### config.mk
export PLATFORM = ihp-sg13g2
export DESIGN_NAME = truth_table_sweeper
export DESIGN_NICKNAME = d
export VERILOG_FILES = /design/src/rtl/tts_pkg.sv /design/src/rtl/tts_lat_pipe.sv /design/src/rtl/truth_table_sweeper.sv
export SDC_FILE = /design/constraint.sdc
export NUM_CORES = 1
export LEC_CHECK = 0
export BUFFER_PORTS_ARGS = -buffer_cell sg13g2_buf_1
export CAP_MARGIN = 20
export CORE_MARGIN = 35
export CORE_UTILIZATION = 35
export DETAILED_ROUTE_END_ITERATION = 8
export PLACE_DENSITY = 0.51
export SETUP_SLACK_MARGIN = 0.1
export SLEW_MARGIN = 20
export SYNTH_ARGS = -nofsm -noshare
export SYNTH_HDL_FRONTEND = slang
export SYNTH_SLANG_ARGS = --single-unit
### constraint.sdc
create_clock -name clk -period 3.3 [get_ports clk]
set_clock_uncertainty 0.1 [all_clocks]
set_input_delay 0.66 -clock clk [delete_from_list [all_inputs] [get_ports clk]]
set_output_delay 0.66 -clock clk [all_outputs]
set_load 0.02 [all_outputs]
### src/rtl/tts_pkg.sv
// ============================================================================
//  tts_pkg : shared types and geometry helpers for truth_table_sweeper
//  Rev 1.0
// ============================================================================
`default_nettype none

package tts_pkg;

  typedef enum logic [2:0] {
    ST_IDLE  = 3'd0,
    ST_ISSUE = 3'd1,
    ST_DRAIN = 3'd2,
    ST_EMIT  = 3'd3,
    ST_FIN   = 3'd4
  } tts_state_t;

  localparam int N_IN_DEF   = 8;
  localparam int WORD_W_DEF = 32;
  localparam int N_MIN      = 2 ** N_IN_DEF;
  localparam int N_WORDS    = N_MIN / WORD_W_DEF;
  localparam int CNT_W      = N_IN_DEF + 1;

  function automatic int tts_n_min(input int n_in);
    return 1 << n_in;
  endfunction

  // Word width must be a power of two that tiles the minterm space exactly.
  function automatic bit tts_geom_ok(input int n_in, input int word_w);
    int n_min;
    n_min = 1 << n_in;
    return (word_w >= 1) && (word_w <= n_min) &&
           ((word_w & (word_w - 1)) == 0) && ((n_min % word_w) == 0);
  endfunction

endpackage

`default_nettype wire

### src/rtl/tts_lat_pipe.sv
// ============================================================================
//  tts_lat_pipe : LAT-deep tag pipe keeping sample tags aligned with y_in
//  Rev 1.0
// ============================================================================
`default_nettype none

module tts_lat_pipe #(
  parameter int LAT = 0,
  parameter int W   = 1
) (
  input  logic         clk,
  input  logic         rst_n,
  input  logic [W-1:0] i_d,
  output logic [W-1:0] o_d
);

  generate
    if (LAT == 0) begin : g_wire
      logic w_unused;
      assign w_unused = clk ^ rst_n;
      assign o_d      = i_d;
    end else begin : g_sr
      logic [W-1:0] r_sr [LAT];
      always_ff @(posedge clk) begin
        if (!rst_n) begin
          for (int i = 0; i < LAT; i++) r_sr[i] <= '0;
        end else begin
          r_sr[0] <= i_d;
          for (int i = 1; i < LAT; i++) r_sr[i] <= r_sr[i-1];
        end
      end
      assign o_d = r_sr[LAT-1];
    end
  endgenerate

endmodule

`default_nettype wire

### src/rtl/truth_table_sweeper.sv
// ============================================================================
//  truth_table_sweeper : sweeps all minterms of an N_IN-input function and
//  streams the captured truth table as WORD_W-bit words with on-set count.
//  Rev 1.0
// ============================================================================
`default_nettype none

module truth_table_sweeper
  import tts_pkg::*;
#(
  parameter int N_IN   = 8,
  parameter int WORD_W = 32,
  parameter int LAT    = 0
) (
  input  logic              clk,
  input  logic              rst_n,
  input  logic              start,
  output logic [N_IN-1:0]   x_out,
  input  logic              y_in,
  output logic              busy,
  output logic              done,
  output logic [N_IN:0]     onset_cnt,
  output logic              tt_valid,
  input  logic              tt_ready,
  output logic [WORD_W-1:0] tt_data,
  output logic [N_IN-1:0]   tt_idx,
  output logic              tt_last
);

  localparam int TT_MIN = tts_n_min(N_IN);
  localparam int TT_CW  = N_IN + 1;
  localparam int WB     = $clog2(WORD_W);
  localparam int BI_W   = (WB > 0) ? WB : 1;
  localparam int DW     = (LAT > 0) ? $clog2(LAT + 1) : 1;

  generate
    if (!tts_geom_ok(N_IN, WORD_W)) begin : g_bad_geom
      $error("truth_table_sweeper: WORD_W must be a power of two dividing 2**N_IN");
    end
  endgenerate

  tts_state_t r_state, w_state_nxt;

  logic [TT_CW-1:0]  r_min;
  logic [N_IN-1:0]   r_widx;
  logic [WORD_W-1:0] r_buf;
  logic [TT_CW-1:0]  r_onset;
  logic [DW-1:0]     r_drn;
  logic [BI_W-1:0]   w_bit;
  logic              w_last_issue, w_drain_done, w_last_word;
  logic              w_cap_vld;
  logic [BI_W-1:0]   w_cap_bit;

  generate
    if (WB > 0) begin : g_bit
      assign w_bit = r_min[BI_W-1:0];
    end else begin : g_bit0
      assign w_bit = '0;
    end
  endgenerate

  assign w_last_issue = (w_bit == BI_W'(WORD_W - 1));
  assign w_drain_done = (r_drn == DW'((LAT > 0) ? LAT - 1 : 0));
  // The counter has already stepped past the word, so the end is 2**N_IN itself.
  assign w_last_word  = (r_min == TT_CW'(TT_MIN));

  tts_lat_pipe #(.LAT(LAT), .W(BI_W + 1)) u_pipe (
    .clk   (clk),
    .rst_n (rst_n),
    .i_d   ({(r_state == ST_ISSUE), w_bit}),
    .o_d   ({w_cap_vld, w_cap_bit})
  );

  always_ff @(posedge clk) begin
    if (!rst_n) r_state <= ST_IDLE;
    else        r_state <= w_state_nxt;
  end

  always_comb begin
    w_state_nxt = r_state;
    case (r_state)
      ST_IDLE:  if (start) w_state_nxt = ST_ISSUE;
      ST_ISSUE: if (w_last_issue) w_state_nxt = (LAT > 0) ? ST_DRAIN : ST_EMIT;
      ST_DRAIN: if (w_drain_done) w_state_nxt = ST_EMIT;
      ST_EMIT:  if (tt_ready) w_state_nxt = w_last_word ? ST_FIN : ST_ISSUE;
      ST_FIN:   w_state_nxt = ST_IDLE;
      default:  w_state_nxt = ST_IDLE;
    endcase
  end

  always_comb begin
    busy     = (r_state == ST_ISSUE) || (r_state == ST_DRAIN) || (r_state == ST_EMIT);
    done     = (r_state == ST_FIN);
    tt_valid = (r_state == ST_EMIT);
    tt_last  = (r_state == ST_EMIT) && w_last_word;
    x_out    = (r_state == ST_ISSUE) ? r_min[N_IN-1:0] : '0;
  end

  always_ff @(posedge clk) begin
    if (!rst_n) begin
      r_min   <= '0;
      r_widx  <= '0;
      r_buf   <= '0;
      r_onset <= '0;
      r_drn   <= '0;
    end else begin
      if (r_state == ST_IDLE && start) begin
        r_min   <= '0;
        r_widx  <= '0;
        r_buf   <= '0;
        r_onset <= '0;
      end
      if (r_state == ST_ISSUE) r_min <= r_min + 1'b1;
      if (r_state == ST_ISSUE)      r_drn <= '0;
      else if (r_state == ST_DRAIN) r_drn <= r_drn + 1'b1;
      if (w_cap_vld && (r_state == ST_ISSUE || r_state == ST_DRAIN)) begin
        r_buf[w_cap_bit] <= y_in;
        r_onset          <= r_onset + {{(TT_CW-1){1'b0}}, y_in};
      end
      if (r_state == ST_EMIT && tt_ready && !w_last_word) r_widx <= r_widx + 1'b1;
    end
  end

  assign onset_cnt = r_onset;
  assign tt_data   = r_buf;
  assign tt_idx    = r_widx;

endmodule

`default_nettype wire
==> flow_summary.toml, run 1 <==
[timing]
relSlewSlack_pct = 78.8
tightest_slew_ps = 531
clock.fmax_mhz = 456
finalCritPeriodShare_pct = 66.4
setup_viol = 0
drv_fanout = 1
drv_slew = 0
grt_setup_unrepaired = "no"
period_minus_slack_ps = 2190
finalHoldViolations = 0
fin_setup_tns_ps = 0

[place]
place.port_buffers = 65
dp.cells = 505
gp_congestion = 0.510
place_hpwl_um = 10500

[route]
routedWlPerCell_um = 25.4
viasPerCell = 5.43
drt_wl_total_um = 13300
drcViolationCount = 0
route.metal3.wl_um = 6120
wl_metal4_um = 151
drtIter0Drc = 119
vias = 2844
dr.pass1.iters = 4
metal2_length_um = 7050
final_antenna_net_count = 0

[setup_path]
rr_endpoint = "tt_idx[6]$_SDFFE_PN0P_"
crit_cells = 4
arrival_ps = 1430
r2r_start = "r_min[4]$_SDFFE_PN0P_"
crit_path_start = "r_min[4]$_SDFFE_PN0P_"
r2r_cells = 4
end_kind = "primary output"
critPathCapture = "tt_last"
slowest_stage = "nand4_1"
crit_chain = "nor3_2, nand4_1, nor2_1, buf_1"
slowest_delay_ps = 360
crit_buf_inv = 1
critPathRequiredTime_ps = 2540
cp-start-kind = "register"
critPathMaxFanout = 8
r2r_slack_ps = 1480
setup.worst_path.class = "register to primary output"
cp_top_family = "simple AND/OR/NAND/NOR gates"

[clock_tree]
cts_num_sinks = 62
cts_resized = 0
clock_latency_ps = 330
clock_path_buffers = 2
cts_hold_buf = 0
cts-root-buf = "buf_4"
cts_max_level = 4
numCtsBuffers = 17
post-cts-setup-buffers = 0
clkTransAtPathRegs_ps = 30
cts_tree = "built"

[logic_synthesis]
synth.top_cells.by_area = "dfrbpq_1, mux2_1, and2_1"
synth_top_cell_by_area = "dfrbpq_1"
ys_types = 30
synth_seq_area_share_pct = 49.1
ys_warn_count = 1
syn_area_sq_um = 6180
synth_top_area_share_pct = 49.1
synthCells = 377
synth_seq_cells = 62
avgSynthCellArea_sq_um = 16.4

[floorplan]
rows = 34
die_w_um = 203
die_y_um = 203
io_pins = 66
core_sq_um = 17000
die-area_sq_um = 41200
taps = 0
initial_core_util_pct = 36.3

[global_route]
grt_use_total_pct = 4.39
grt_max_degree = 17
grt.overflow.total = 0
grt_pass1_vias = 3021
grt_pass1_wl_um = 20600
antenna_found_initial = 0

[power]
clockPowerShare_pct = 34.7
comb_power_share_pct = 3.8
pwr_density_cell_nw_per_um2 = 223
switchingPower_uw = 263
swShare_pct = 15.8
p_leak_uw = 0.619
p_seq_share_pct = 61.5
ir_drop_mv = 3.55
p_int_uw = 1400
p_total_uw = 1670

[min_path]
hold_class = "register to register"
holdPathStages = 2

[job]
maxCapViolCount = 0

[finish]
diodes = 0
post-route-util_pct = 43.9
fin_nets = 529
area_growth_syn_to_layout_pct = 20.7
finalNonFillerCells = 524
drive_gt1_share_pct = 4.01

[outcome]
failed_checks = "max-fanout violations"
status = "finished, violations left"
worst min-delay path by stage:
stage / start / endpoint / slack (ps)
2_1_floorplan: r_min[5]$_SDFFE_PN0P_ / r_min[5]$_SDFFE_PN0P_ / 200
3_3_place_gp: tt_idx[7]$_SDFFE_PN0P_ / tt_idx[7]$_SDFFE_PN0P_ / 200
3_5_place_dp: tt_idx[7]$_SDFFE_PN0P_ / tt_idx[7]$_SDFFE_PN0P_ / 200
4_1_cts: tt_idx[7]$_SDFFE_PN0P_ / tt_idx[7]$_SDFFE_PN0P_ / 210
5_1_grt: tt_data[15]$_SDFF_PN0_ / tt_data[15]$_SDFF_PN0_ / 240
6_report: tt_data[15]$_SDFF_PN0_ / tt_data[15]$_SDFF_PN0_ / 210
tightest hold or removal path, cell delays in order (launching register included):
cell	delay [ps]
dfrbpq_1	180
nand3_1	40
a21oi_1	50
sequential cells by signal (all words and copies together) (netlist names):
| name | count |
|---|---|
| onset_cnt | 9 |
| r_drn | 1 |
| tt_data | 32 |
| r_min | 9 |
| r_state | 3 |
| tt_idx | 8 |
cells in the mapped netlist:
cell and number:
o21ai_1 14, nand3b_1 7, nand2b_1 7, nand3_1 17, a21o_1 8, or2_1 5
a221oi_1 1, a21oi_1 30, tiehi 1, xor2_1 1, nand2_1 37, nor3_2 3
buf_1 17, a22oi_1 4, buf_4 1, and3_1 3, xnor2_1 2, nand2_2 1
dfrbpq_1 62, and4_1 2, inv_1 11, nor2b_1 6, mux2_1 33, nand4_1 11
buf_2 5, nor4_1 1, nor2_1 31, buf_8 2, nor3_1 8, and2_1 46
cell families after synthesis:
group,synth area share [%]
DFF,49.1
AOI/OAI and AO/OA,9.04
buffers and inverters,4.69
xor gates and xnor gates,0.704
and+or+nand+nor,26.6
other,0.117
muxes,9.68
per-stage QoR:
| stage | setup WS [ps] | hold slack [ps] | cell area, sq um |
|---|---|---|---|
| 2_1_floorplan | 1590 | 202 | 6630 |
| 3_3_place_gp | 1400 | 200 | 7060 |
| 3_5_place_dp | 1350 | 203 | 7060 |
| 4_1_cts | 1060 | 211 | 7470 |
| 5_1_grt | 918 | 238 | 7470 |
| 6_report | 1110 | 205 | 7470 |
layout by cell type (no fill, tap or decap), types with 4 or more instances in the layout:
master	instances
a21o_1	8
a21oi_1	30
a22oi_1	4
and2_1	46
buf_1	92
buf_8	16
dfrbpq_1	62
inv_1	13
mux2_1	33
nand2_1	37
nand2b_1	7
nand3_1	17
nand3b_1	7
nand4_1	11
nor2_1	31
nor2b_1	6
nor3_1	8
o21ai_1	14
or2_1	5
tiehi	62
cell type report:
type                            instances  area (sq um)
Clock inverter                          2          10.9
Tie cell                               62           450
Multi-Input combinational cell        278          2850
Clock buffer                           17           392
Inverter                               11          59.9
Fill cell                            1089          9560
Sequential cell                        62          3040
Timing Repair Buffer                   92           668
power groups by stage:
stage | combinational, uW | clock, uW | sequential [uW]
3_3_place_gp | 63.0 | 0 | 1030
4_1_cts | 63.6 | 597 | 1020
2_1_floorplan | 44.7 | 0 | 1030
6_report | 63.4 | 578 | 1020
5_1_grt | 72.3 | 627 | 1020
3_5_place_dp | 63.5 | 0 | 1030
metal layers:
| layer | vias to the layer above | GRT usage, % | part of all wire (%) |
|---|---|---|---|
| Metal5 | - | 0 | 0 |
| Metal4 | 0 | 0 | 1.1 |
| Metal3 | 23 | 7.45 | 46 |
| Metal2 | 1256 | 10.4 | 53 |
| Metal1 | 1565 | - | - |
(Power assumes the default switching activity.)
==> inputs of run 2 (changes only) <==
Clock period 3.3 ns to 2.1 ns, I/O delays scaled along.
==> flow_summary.toml, run 2 (synthesized netlist as in run 1, its figures left out) <==
[outcome]
status = "finished, violations left"
failed_checks = "max-fanout violations"

[timing]
finalHoldViolations = 0
finalCritPeriodShare_pct = 86.6
drv_fanout = 1
relSlewSlack_pct = 83.9
drv_slew = 0
clock.fmax_mhz = 550
setup_viol = 0
tightest_slew_ps = 404
period_minus_slack_ps = 1820
grt_setup_unrepaired = "no"
hold-worst-slack_ps = 203
fin_setup_tns_ps = 0

[setup_path]
slowest_delay_ps = 250
r2r_cells = 7
slowest_stage = "dfrbpq_1"
critPathRequiredTime_ps = 1580
end_kind = "primary output"
crit_chain = "nor2b_1, nand2_2, buf_1, nor2_1, buf_1"
rr_endpoint = "tt_data[7]$_SDFF_PN0_"
crit_path_start = "r_state[0]$_SDFFE_PN0P_"
critPathCapture = "x_out[1]"
arrival_ps = 1300
cp-start-kind = "register"
r2r_slack_ps = 510
r2r_start = "r_min[0]$_SDFFE_PN0P_"
cp_common_cell = "buf_1"
setup.worst_path.class = "register to primary output"
critPathMaxFanout = 8

[floorplan]
io_pins = 66
die-area_sq_um = 41200
die_w_um = 203
rows = 34
taps = 0
die_y_um = 203
core_sq_um = 17000
initial_core_util_pct = 36.3

[finish]
diodes = 0
drive_gt1_share_pct = 4.55
largest_register_ffs = 32
mostFrequentLayoutCells = "buf_1, dfrbpq_1, tiehi, and2_1, nand2_1"
fin_nets = 533
area_growth_syn_to_layout_pct = 21.3
fill_cells = 1074
mostFrequentLayoutCell = "buf_1"

[global_route]
grt_pass1_vias = 3057
grt.overflow.total = 0
grt_max_degree = 17
grt_pass1_wl_um = 20700
antenna_found_initial = 0
grt_use_total_pct = 4.46

[route]
final_antenna_net_count = 0
viasPerCell = 5.39
vias = 2845
drcViolationCount = 0
dr.pass1.iters = 4
drt_wl_total_um = 13600
drtIter0Drc = 118
routedWlPerCell_um = 25.8

[min_path]
hold_class = "register to register"
min-delay-start = "tt_data[15]$_SDFF_PN0_"

[power]
ir_drop_mv = 5.29
p_leak_uw = 0.619
pwr_density_cell_nw_per_um2 = 350

[place]
gp_congestion = 0.515
place_hpwl_um = 10700
place.port_buffers = 65

[clock_tree]
cts-root-buf = "buf_4"
numCtsBuffers = 17
cts_max_level = 4
clkTransAtPathRegs_ps = 30
cts_num_sinks = 62
clock_latency_ps = 330
clock_path_buffers = 2
cts_tree = "built"

[job]
maxCapViolCount = 0
-- run 2: power by group --
part	internal [uW]	total [uW]	switching (uW)
combinational	24.9	100	75.5
sequential	1600	1610	4.54
clock	576	918	341
total	2210	2630	421
-- run 2: per-layer routing --
layer	wire length, um	vias up	GRT usage (%)
Metal3	6240	18	7.53
Metal1	-	1569	-
Metal4	104	0	0
Metal5	0	-	0
Metal2	7290	1258	10.6
-- run 2: worst max-delay path: cells and delay by family (launching register included) --
| kind | cells | cell delay [ps] |
|---|---|---|
| buffers and inverters | 2 | 290 |
| AND/OR/NAND/NOR | 3 | 430 |
| flip-flops | 1 | 250 |
-- run 2: worst min path at each step --
stage	endpoint	cells after the start
2_1_floorplan	r_min[5]$_SDFFE_PN0P_	2
3_3_place_gp	tt_idx[7]$_SDFFE_PN0P_	2
3_5_place_dp	tt_idx[7]$_SDFFE_PN0P_	2
4_1_cts	r_state[0]$_SDFFE_PN0P_	3
5_1_grt	r_state[0]$_SDFFE_PN0P_	3
6_report	tt_data[15]$_SDFF_PN0_	2
-- run 2: stage by stage --
step                      util, %  worst slack (ps)  power (uW)  instance area [sq um]  cells
after floorplan                 -               631        1690                   6630    438
after global placement       41.6               468        1720                   7080    507
after detailed placement     41.6               458        1730                   7080    507
after CTS                    43.9               127        2650                   7480    526
after global routing         44.1               148        2720                   7500    528
final                        44.1               282        2630                   7500    528
-- run 2: area by class of cell --
type                       instances  area, sq um  area share, %
sequential                        62         3040           40.5
multi-input combinational        278         2850           38.0
timing repair buffer              96          700           9.33
tie                               62          450           6.00
clock buffer                      17          392           5.22
inverter                          11         59.9          0.798
clock inverter                     2         10.9          0.145
-- run 2: what timing repair did --
item                                    4_1_cts  5_1_grt
gates resized for setup                       0        1
setup buffers                                 0        2
endpoints found under the setup margin        0        3
hold buffers                                  0        0
